--- config.mk ---
export PLATFORM = asap7
export DESIGN_NAME = dmem_dump_arbiter
export DESIGN_NICKNAME = d
export VERILOG_FILES = /design/src/rtl/dmem_dump_arbiter.sv
export SDC_FILE = /design/constraint.sdc
export NUM_CORES = 1
export LEC_CHECK = 0
export BUFFER_PORTS_ARGS = -buffer_cell BUFx2_ASAP7_75t_R
export CAP_MARGIN = 5
export CORE_ASPECT_RATIO = 0.9
export CORE_MARGIN = 3
export CORE_UTILIZATION = 53
export CORNER = WC
export DETAILED_ROUTE_END_ITERATION = 10
export PLACE_DENSITY = 0.86
export SLEW_MARGIN = 0
export SYNTH_ARGS = -nofsm -noshare
export SYNTH_HDL_FRONTEND = slang
export SYNTH_SLANG_ARGS = --single-unit
--- constraint.sdc ---
# times in ps, capacitances in fF
create_clock -name clk -period 940 [get_ports clk]
set_input_delay 94 -clock clk [delete_from_list [all_inputs] [get_ports clk]]
set_output_delay 94 -clock clk [all_outputs]
set_load 1 [all_outputs]
--- src/rtl/dmem_dump_arbiter.sv ---
// dmem_dump_arbiter
// Shares a single-ported data memory between the CPU data port and an
// internal dump engine. The dump engine reads a block of words, starting at
// a base address, and streams them out on a valid/ready port. The CPU
// normally has priority. A starvation counter periodically forces one dump
// fetch through, and that cycle stalls the CPU.
//
// Ports
//   clk, rst_n                    clock, async active-low reset
//   cpu_read/cpu_write/cpu_addr   CPU request
//   cpu_wdata                     CPU write data
//   cpu_rdata                     CPU read data (combinational, 0 when not served)
//   cpu_stall                     CPU access not performed; CPU holds its request
//   dump_start/base/len           dump command (base, len sampled on start)
//   dump_data/valid/ready         dumped word stream (registered data)
//   dump_busy, dump_done          dump in progress / one-cycle completion pulse
//   mem_read/write/addr/wdata     memory request
//   mem_rdata                     memory read data (combinational from mem_addr)
//
// state | meaning
// IDLE  | waiting for dump_start
// FETCH | dump engine wants the memory; waits for a grant (CPU idle or starved)
// HOLD  | word presented on dump port; waits for the consumer to accept it
module dmem_dump_arbiter #(
  parameter int ADDR_W     = 32,
  parameter int DATA_W     = 32,
  parameter int LEN_W      = 8,
  parameter int STARVE_MAX = 15
) (
  input  logic              clk,
  input  logic              rst_n,
  input  logic              cpu_read,
  input  logic              cpu_write,
  input  logic [ADDR_W-1:0] cpu_addr,
  input  logic [DATA_W-1:0] cpu_wdata,
  output logic [DATA_W-1:0] cpu_rdata,
  output logic              cpu_stall,
  input  logic              dump_start,
  input  logic [ADDR_W-1:0] dump_base,
  input  logic [LEN_W-1:0]  dump_len,
  output logic [DATA_W-1:0] dump_data,
  output logic              dump_valid,
  input  logic              dump_ready,
  output logic              dump_busy,
  output logic              dump_done,
  output logic              mem_read,
  output logic              mem_write,
  output logic [ADDR_W-1:0] mem_addr,
  output logic [DATA_W-1:0] mem_wdata,
  input  logic [DATA_W-1:0] mem_rdata
);

  localparam int STV_W = (STARVE_MAX < 1) ? 1 : $clog2(STARVE_MAX + 1);

  typedef enum logic [1:0] {
    IDLE  = 2'd0,
    FETCH = 2'd1,
    HOLD  = 2'd2
  } state_t;

  state_t            state;
  logic [ADDR_W-1:0] base;
  logic [LEN_W-1:0]  len;
  logic [LEN_W-1:0]  idx;
  logic [STV_W-1:0]  starve;

  logic              cpu_req;
  logic              starved;
  logic              dump_grant;
  logic              last_word;
  logic [ADDR_W-1:0] dump_addr;

  assign cpu_req    = cpu_read | cpu_write;
  assign starved    = (starve == STV_W'(STARVE_MAX));
  assign dump_grant = (state == FETCH) & (~cpu_req | starved);
  assign last_word  = (idx == (len - 1'b1));
  // idx is zero-extended; the sum wraps naturally at ADDR_W bits.
  assign dump_addr  = base + ADDR_W'(idx);

  always_comb begin
    mem_read  = cpu_read;
    mem_write = cpu_write;
    mem_addr  = cpu_addr;
    mem_wdata = cpu_wdata;
    if (dump_grant) begin
      mem_read  = 1'b1;
      mem_write = 1'b0;
      mem_addr  = dump_addr;
    end
  end

  assign cpu_stall = dump_grant & cpu_req;
  assign cpu_rdata = (cpu_read & ~cpu_stall) ? mem_rdata : '0;

  always_ff @(posedge clk or negedge rst_n) begin
    if (!rst_n) begin
      state      <= IDLE;
      base       <= '0;
      len        <= '0;
      idx        <= '0;
      starve     <= '0;
      dump_data  <= '0;
      dump_valid <= 1'b0;
      dump_busy  <= 1'b0;
      dump_done  <= 1'b0;
    end else begin
      dump_done <= 1'b0;
      unique case (state)
        IDLE: begin
          if (dump_start) begin
            if (dump_len != '0) begin
              base      <= dump_base;
              len       <= dump_len;
              idx       <= '0;
              starve    <= '0;
              dump_busy <= 1'b1;
              state     <= FETCH;
            end else begin
              // Empty dump completes immediately without touching memory.
              dump_done <= 1'b1;
            end
          end
        end
        FETCH: begin
          if (dump_grant) begin
            dump_data  <= mem_rdata;
            dump_valid <= 1'b1;
            starve     <= '0;
            state      <= HOLD;
          end else if (!starved) begin
            starve <= starve + 1'b1;
          end
        end
        HOLD: begin
          if (dump_valid & dump_ready) begin
            dump_valid <= 1'b0;
            if (last_word) begin
              dump_busy <= 1'b0;
              dump_done <= 1'b1;
              state     <= IDLE;
            end else begin
              idx   <= idx + 1'b1;
              state <= FETCH;
            end
          end
        end
        default: state <= IDLE;
      endcase
    end
  end

endmodule

==> results.md, run 1 <==
* Run status: finished, final reports clean
* Sum of negative setup slack at 0 ps
* Combined area of all synthesized cells at 89.0 um2
* Hold-fix buffer count after cts at 0
* Peak fanout along the critical path at 9
* Final hold violation count at 0
* Number of sinks handled by clock tree synthesis at 89
* Length of the first detailed-routing pass in iterations at 4
* Overall Global Routing Usage at 0.0808
* Final critical-path required period at 857 ps
* Total setup violations reported at the end of the flow at 0
* Kind of path behind the tightest hold check: input pin to async pin
* Fraction of the yosys area taken by sequential cells at 0.379
* Pin slew with the least headroom to its limit at 253 ps
* Top cell type by total area after synthesis: DFFASRHQNx1
* Kind of start point of the critical path: flop
* Total grt overflow at 0
* Number of nets with antenna violations after routing at 0
* Routed via count divided by cell count at 7.19
* Period utilization at 0.912
* Amount of wire on M3 after detailed routing at 936 um
* Synth Instances at 693
* Leading cell type in the layout, fill and taps excluded: BUFx2
* M2 wire length at 886 um
* Worst-case clock buffer depth at 2
* Die Height at 18.3 um
* WL final at 2.54 mm
* Crit path arrival time at 763 ps
* Post-CTS clock slew at the launch and capture registers of the worst setup and hold paths at 42 ps
* Overall die area at 360 um2
* Count of cell types in the netlist at 34
* Post-detailed-placement cell area at 106 um2
* Pins Over Slew Limit at 0
* # diodes at 0
* Finished Cell Area at 107 um2
* Worst endpoint required time at 846 ps
* Routability-driven placement congestion ratio at 0.599
* FF+latch count, synth at 89
* Clock tree skew after final layout at 6.55 ps
* I/O Buffers at 211
* Wire per inst at 2.47 um
* Achievable Freq at 1170 MHz
* Vias in the first global route at 6446
* Total length of routed M4 wires at 520 um
* Number of nets in the finished design at 1077
* Placed Cells at 1011
* Area Overhead vs Synth at 20.6%
* Most used cells in the layout excluding fill and tap cells: 215 x BUFx2, 101 x AO21x1, 89 x DFFASRHQNx1, 89 x TIEHIx1, 77 x INVx1
* Total via count after detailed routing at 7389
* Normalized max-slew margin at 0.209
* Setup repair after global routing missed its margin: no
* Number of primary I/O pins at 276
* Per-instance average area after synthesis at 0.128 um2
* DRC violations left at 0
* Crit path capture type: primary output
* Starting utilization of the core area at 0.551
* Die X-Extent at 19.7 um
* Number of setup buffers added after CTS at 0
* Core box area at 162 um2
* Critical Setup Path Class: flop to primary output
* Pin count of the biggest net entering global routing at 66
* Number of placement rows at 44
* Number of standard cells in the final layout excluding fillers at 1027
* Maximum level of the CTS H-tree at 3
* Wire length of the first global-routing pass at 3.70 mm
* Clock buffers created by TritonCTS at 9
* Fill count at 890
* Portion of synthesized cell area occupied by the leading cell type at 0.379
* Post-CTS resize count at 0
* Proportion of layout cells with a drive suffix above 1 at 0.404
* Root cell of the clock tree: BUFx4
* Synthesis warning total at 1
* Number of max-cap violations at 0
* Worst ir drop on vdd at 1.35 mV
* Main area contributors after synthesis: DFFASRHQNx1 38%, AO21x1 9.9%, AND2x2 6.2%, AND3x1 6.1%, BUFx2 5.6%
* LEAKAGE at 1070 nW
* TritonCTS clock tree: done
* Starting DRC count in detailed routing at 260
* Cell Pwr Density at 4240 nW/um2
* Placed wire-length estimate after detailed placement at 2.05 mm
* Insertion delay to the later sink of the worst-skew pair at 95 ps
[state kept, by name (all words and copies together), names as in the netlist]
| signal | flops |
|---|---|
| base | 32 |
| dump_data | 32 |
| idx | 8 |
| len | 8 |
| starve | 4 |
| state | 2 |
| dump_busy | 1 |
| dump_done | 1 |
| dump_valid | 1 |
[layout make-up]
class                      count  area (um2)  area share
timing repair buffer         219        16.1       0.150
tie                           89        3.89      0.0363
clock inverter                 4       0.408     0.00380
sequential                    89        33.7       0.314
multi-input combinational    449        45.9       0.427
inverter                      77        3.37      0.0314
tap                           88        2.57      0.0239
clock buffer                  12        1.47      0.0137
[final timing paths]
path | from | to | slack [ps] | depth (start not counted)
max | idx[1]$_DFFE_PN0P_ | mem_addr[30] | 83 | 9
min | rst_n | dump_data[12]$_DFFE_PN0P_ | 21 | 1
max reg2reg | starve[2]$_DFFE_PN0P_ | dump_data[7]$_DFFE_PN0P_ | 396 | 6
min reg2reg | dump_busy$_DFFE_PN0P_ | dump_busy$_DFFE_PN0P_ | 85 | 1
max in group asynchronous | rst_n | len[5]$_DFFE_PN0P_ | 684 | 2
min in group clk | dump_base[16] | base[16]$_DFFE_PN0P_ | 23 | 2
[worst max-delay path, cell delays in order (launching register included)]
cell and delay [ps]:
DFFASRHQNx1 140, INVx1 55, FAx1 55, MAJx2 54
MAJx2 53, OA211x2 59, OR4x1 103, OA211x2 65
AO221x1 47, BUFx2 34
[synth_stat cells (all sizes together)]
cell type,n
AND3,62
AO221,10
FA,1
XNOR2,13
OA31,2
AO22,9
OR3,21
MAJ,7
NOR2,36
NAND2,11
OA21,10
OR4,10
AO21,101
OR5,7
INV,77
AOI221,1
XOR2,16
AND5,8
OR2,17
AO31,5
NOR3,3
TIEHI,1
AND4,9
OA211,10
BUF,77
AO32,3
OA222,1
AOI21,3
OAI21,9
AND2,63
DFFASRHQN,89
NAND3,1
[logic make-up after synthesis]
logic type / count (synthesis) / synth area share
buffers and inverters: 154 / 0.105
DFF: 89 / 0.379
and+or+nand+nor: 248 / 0.255
adders and majority gates: 8 / 0.0126
AOI/OAI and AO/OA: 164 / 0.195
other: 1 / 0.000491
xor gates and xnor gates: 29 / 0.0522
[metal layers]
layer  track usage  part of all wire  up-vias
M1               -                 -     2716
M2           0.179              0.35     3850
M3           0.123              0.37      671
M4          0.0618              0.21      136
M5          0.0393             0.074       16
M6         0.00169            0.0012        0
M7               0                 0        -
[where the power goes]
| part | internal [W] | switching (W) | leakage (nW) |
|---|---|---|---|
| Clock | 0.0000248 | 0.0000306 | 32.8 |
| Combinational | 0.000118 | 0.000103 | 840 |
| Sequential | 0.000138 | 0.0000396 | 202 |
[per-stage QoR]
step,setup WS (ps),power [W],util,hold WS (ps)
after global routing,60.9,0.000473,0.664,15.8
after global placement,204,0.000398,0.653,83.1
after floorplan,296,0.000344,-,65.8
final,82.8,0.000455,0.664,20.7
after detailed placement,197,0.000401,0.653,87.3
after CTS,83.6,0.000456,0.664,19.9
(Power assumes the default switching activity.)
==> run 2, diff against run 1 <==
--- a/config.mk
+++ b/config.mk
@@ -12,6 +12,7 @@
 export CORE_UTILIZATION = 53
 export CORNER = WC
 export DETAILED_ROUTE_END_ITERATION = 10
+export MAX_ROUTING_LAYER = M5
 export PLACE_DENSITY = 0.86
 export SLEW_MARGIN = 0
 export SYNTH_ARGS = -nofsm -noshare
==> run 2 against run 1 <==
Effect of this change:
- core utilization shrank 0.25 points
- via count rose by 0.58%
- power shrank 1.6%
- clock skew rose by 0.20 ps
- combinational power barely moved
- first-iteration DRC count up 21%
- clock power decreased by 13%
- critical endpoint unchanged
==> results.md, run 2 (synthesis gave the netlist of run 1 again) <==
* Placed Cells at 1011
* Final critical-path required period at 858 ps
* Fill count at 904
* Part of the total power dissipated in combinational logic at 0.495
* Number of placement rows at 44
* Starting utilization of the core area at 0.551
* Routed via count divided by cell count at 7.25
* Hold-fix buffer count after cts at 0
* Sum of negative setup slack at 0 ps
* Sequential power share at 0.397
* M2 Use GR at 0.201
* TritonCTS clock tree: done
* Switching share of total power at 0.383
* LEAKAGE at 1070 nW
* Number of standard cells in the final layout excluding fillers at 1025
* I/O Buffers at 211
* Part of the total power dissipated in the clock network at 0.108
* Pin slew with the least headroom to its limit at 257 ps
* WL final at 2.55 mm
* Cell-internal power at 0.000275 W
* Area Overhead vs Synth at 20.1%
* Proportion of layout cells with a drive suffix above 1 at 0.402
* Run status: finished, final reports clean
* Normalized max-slew margin at 0.198
* Critical Setup Path Class: flop to primary output
* Kind of start point of the critical path: flop
* M3 GRT Util at 0.128
* Final hold violation count at 0
* Number of setup buffers added after CTS at 0
* DRC violations left at 0
* Overall Global Routing Usage at 0.106
* GRT M4 Usage at 0.0396
* Clock buffers created by TritonCTS at 9
* # diodes at 0
* Period utilization at 0.913
* Overall die area at 360 um2
* Largest registers: base x32, dump_data x32
* Pin count of the biggest net entering global routing at 66
* Clock tree skew after final layout at 6.75 ps
* Number of nets in the finished design at 1077
* Maximum level of the CTS H-tree at 3
* Number of cells on the worst hold path at 2
* Setup repair after global routing missed its margin: no
* Die Height at 18.3 um
* Number of nets with antenna violations after routing at 0
* Total via count after detailed routing at 7432
* Worst endpoint required time at 846 ps
* Vias in the first global route at 6428
* Root cell of the clock tree: BUFx4
* Post-CTS clock slew at the launch and capture registers of the worst setup and hold paths at 41 ps
* Routability-driven placement congestion ratio at 0.677
* Core box area at 162 um2
* Post-CTS resize count at 0
* Length of the first detailed-routing pass in iterations at 4
* Post-detailed-placement cell area at 106 um2
* Leading cell type in the layout, fill and taps excluded: BUFx2
* Starting DRC count in detailed routing at 314
* Total setup violations reported at the end of the flow at 0
* Finished Cell Area at 107 um2
* Worst-case clock buffer depth at 2
* Cell Pwr Density at 4190 nW/um2
* Wire length of the first global-routing pass at 3.71 mm
* Crit path arrival time at 764 ps
* Wire per inst at 2.48 um
* Number of max-cap violations at 0
* Number of sinks handled by clock tree synthesis at 89
* Switch Pwr at 0.000172 W
* Worst ir drop on vdd at 1.33 mV
* Total grt overflow at 0
* Crit path capture type: primary output
* Insertion delay to the later sink of the worst-skew pair at 96 ps
* Most used cells in the layout excluding fill and tap cells: 215 x BUFx2, 101 x AO21x1, 89 x DFFASRHQNx1, 89 x TIEHIx1, 77 x INVx1
* Peak fanout along the critical path at 9
* Die X-Extent at 19.7 um
* Kind of path behind the tightest hold check: input pin to flop
* Number of cells on the worst reg-to-reg path at 6
* Achievable Freq at 1170 MHz
* Pins Over Slew Limit at 0
* Number of primary I/O pins at 276
* Placed wire-length estimate after detailed placement at 2.06 mm
* Most utilized layer in the global route result: M2
-- run 2: path summary, 6_finish.rpt --
path	start	endpoint	slack (ps)
max reg2reg	starve[2]$_DFFE_PN0P_	dump_data[2]$_DFFE_PN0P_	399
min	dump_base[3]	base[3]$_DFFE_PN0P_	22
min in group asynchronous	rst_n	dump_data[12]$_DFFE_PN0P_	26
max	idx[1]$_DFFE_PN0P_	mem_addr[30]	82
min reg2reg	dump_busy$_DFFE_PN0P_	dump_busy$_DFFE_PN0P_	83
max in group asynchronous	rst_n	base[31]$_DFFE_PN0P_	685
-- run 2: cell type report --
class | count | area (um2) | area share
Tie cell | 89 | 3.89 | 0.0364
Sequential cell | 89 | 33.7 | 0.315
Inverter | 77 | 3.37 | 0.0315
Tap cell | 88 | 2.57 | 0.0240
Clock inverter | 4 | 0.350 | 0.00327
Timing Repair Buffer | 219 | 16.1 | 0.150
Multi-Input combinational cell | 449 | 45.9 | 0.429
Clock buffer | 10 | 1.12 | 0.0105
-- run 2: metal layers --
metal / wire length [um] / part of all wire / vias up
M7: 0 / 0 / -
M6: 0 / 0 / 0
M5: 162 / 0.064 / 0
M4: 402 / 0.16 / 158
M3: 970 / 0.38 / 617
M2: 1010 / 0.40 / 3943
M1: - / - / 2714
-- run 2: critical path: stages (launching register included) --
cell and delay [ps]:
DFFASRHQNx1 140, INVx1 55, FAx1 54, MAJx2 54, MAJx2 53, OA211x2 59, OR4x1 103, OA211x2 65
AO221x1 47, BUFx2 35
-- run 2: power by group through the flow --
stage	clock network, W	registers [W]	logic [W]
floorplan	0	0.000171	0.000173
global placement	0	0.000179	0.000219
detailed placement	0	0.000180	0.000221
CTS	0.0000490	0.000177	0.000222
global route	0.0000517	0.000181	0.000234
finish	0.0000483	0.000178	0.000222
-- run 2: stage by stage --
| step | hold WS (ps) | worst slack (ps) | total power, W | utilization |
|---|---|---|---|---|
| floorplan | 65.8 | 296 | 0.000344 | - |
| global placement | 83.1 | 204 | 0.000398 | 0.653 |
| detailed placement | 84.7 | 197 | 0.000401 | 0.653 |
| CTS | 19.7 | 85.9 | 0.000448 | 0.662 |
| global route | 14.6 | 58.9 | 0.000466 | 0.662 |
| finish | 21.6 | 82.0 | 0.000448 | 0.662 |
==> run 3, diff against run 2 <==
--- a/config.mk
+++ b/config.mk
@@ -11,6 +11,7 @@
 export CORE_MARGIN = 3
 export CORE_UTILIZATION = 53
 export CORNER = WC
+export CTS_BUF_LIST = BUFx8_ASAP7_75t_R
 export DETAILED_ROUTE_END_ITERATION = 10
 export MAX_ROUTING_LAYER = M5
 export PLACE_DENSITY = 0.86
==> run 3 against run 2 <==
Effect of this change:
- die area is the same
- combinational power is essentially flat
- critical path depth is the same
- fmax grew 2.5%
- core utilization grew 0.32 points
- via count shrank 0.58%
- worst setup slack gained 21 ps
- routed wire length shrank 0.16%
- cell count is the same
- largest power group unchanged
- highest routed layer unchanged
==> results.md, run 3 (synthesis gave the netlist of run 1 again) <==
* Starting utilization of the core area at 0.551
* Cell-by-cell trace of the critical path: INVx1 > FAx1 > MAJx2 > MAJx2 > OA211x2 > OR4x1 > OA211x2 > AO221x1 > BUFx2
* Area Overhead vs Synth at 20.7%
* Clock buffers created by TritonCTS at 9
* Placed wire-length estimate after detailed placement at 2.06 mm
* Final critical-path required period at 837 ps
* Number of nets in the finished design at 1077
* Kind of start point of the critical path: flop
* Die Height at 18.3 um
* PnR Total Power at 0.000458 W
* I/O Buffers at 211
* Number of nets with antenna violations after routing at 0
* Vias in the first global route at 6451
* CP peak stage delay at 135 ps
* TritonCTS clock tree: done
* Critical Setup Path Class: flop to primary output
* Clock tree skew after final layout at 4.87 ps
* Crit path capture type: primary output
* Length of the first detailed-routing pass in iterations at 4
* Starting DRC count in detailed routing at 323
* Pin count of the biggest net entering global routing at 66
* Wire length of the first global-routing pass at 3.71 mm
* Pin slew with the least headroom to its limit at 251 ps
* Achievable Freq at 1200 MHz
* Total setup violations reported at the end of the flow at 0
* Number of placement rows at 44
* Number of sinks handled by clock tree synthesis at 89
* Kind of path behind the tightest hold check: input pin to flop
* Pins Over Slew Limit at 0
* Crit path arrival time at 743 ps
* Die X-Extent at 19.7 um
* Most used cells in the layout excluding fill and tap cells: 215 x BUFx2, 101 x AO21x1, 89 x DFFASRHQNx1, 89 x TIEHIx1, 77 x INVx1
* Total via count after detailed routing at 7389
* Post-CTS clock slew at the launch and capture registers of the worst setup and hold paths at 26 ps
* Overall die area at 360 um2
* Wire per inst at 2.48 um
* LEAKAGE at 1080 nW
* Routability-driven placement congestion ratio at 0.677
* Period utilization at 0.890
* Overall Global Routing Usage at 0.106
* Insertion delay to the later sink of the worst-skew pair at 78 ps
* Cell Pwr Density at 4260 nW/um2
* Leading cell type in the layout, fill and taps excluded: BUFx2
* Setup repair after global routing missed its margin: no
* Largest registers: base x32, dump_data x32
* Routed via count divided by cell count at 7.21
* Root cell of the clock tree: BUFx8
* Post-CTS resize count at 0
* Standard cell with the maximum stage delay on the critical path: DFFASRHQNx1
* DRC violations left at 0
* Run status: finished, final reports clean
* Normalized max-slew margin at 0.217
* Worst-case clock buffer depth at 2
* Worst endpoint required time at 846 ps
* Total grt overflow at 0
* # diodes at 0
* Core box area at 162 um2
* Hold-fix buffer count after cts at 0
* Final hold violation count at 0
* Number of primary I/O pins at 276
* Number of max-cap violations at 0
* Number of setup buffers added after CTS at 0
* Sum of negative setup slack at 0 ps
* Maximum level of the CTS H-tree at 3
* WL final at 2.54 mm
* Final core occ at 0.665
* Proportion of layout cells with a drive suffix above 1 at 0.402
* Peak fanout along the critical path at 9
* Worst ir drop on vdd at 1.26 mV
-- run 3: cell types whose count changed in the layout (fill, tap and decap cells not counted) --
cell | before | now
INVx2 | 0 | 1
BUFx4 | 10 | 1
BUFx8 | 0 | 9
BUFx10 | 1 | 0
-- run 3: critical path: cells and delay by family (launching register included) --
family	cells	cell delay (ps)
fa+ha+maj	3	162
simple gates	1	103
flops	1	135
buf+inv	2	90
compound gates	3	171
-- run 3: per-layer routing --
layer / wire length (um) / part of all wire / GRT usage
M2: 1010 / 0.40 / 0.201
M3: 961 / 0.38 / 0.128
M4: 407 / 0.16 / 0.0387
M5: 165 / 0.065 / 0.0351
M6: 0 / 0 / -
M7: 0 / 0 / -
-- run 3: final timing paths --
| check | from | endpoint | slack (ps) | cells after the start |
|---|---|---|---|---|
| worst max-delay path | idx[1]$_DFFE_PN0P_ | mem_addr[30] | 103 | 9 |
| worst min register to register | dump_busy$_DFFE_PN0P_ | dump_busy$_DFFE_PN0P_ | 83 | 1 |
| max in group asynchronous | rst_n | len[4]$_DFFE_PN0P_ | 667 | 2 |
| worst max register to register | starve[2]$_DFFE_PN0P_ | dump_data[2]$_DFFE_PN0P_ | 401 | 6 |
| worst min-delay path | dump_base[3] | base[3]$_DFFE_PN0P_ | 45 | 2 |
| min in group asynchronous | rst_n | dump_data[10]$_DFFE_PN0P_ | 50 | 1 |
-- run 3: layout make-up --
class                   count  area, um2
repair buffers            219       16.1
flip-flops and latches     89       33.7
fillers                   897       54.2
well taps                  88       2.57
multi-input cells         449       45.9
clock buffers               9       1.57
tie cells                  89       3.89
inverters                  77       3.37
clock inverters             5      0.408
-- run 3: report_power, final --
group	internal [W]	switching [W]
logic	0.000118	0.000103
registers	0.000139	0.0000393
clock network	0.0000274	0.0000303
-- run 3: per-stage QoR --
step           hold WS, ps  instances  cell area [um2]  setup slack (ps)
3_5_place_dp          84.7       1011              106               197
6_report              44.6       1025              107               103
4_1_cts               42.7       1025              107               109
3_3_place_gp          83.1       1011              106               204
5_1_grt               40.6       1025              107              85.6
2_1_floorplan         65.8        781             92.9               296
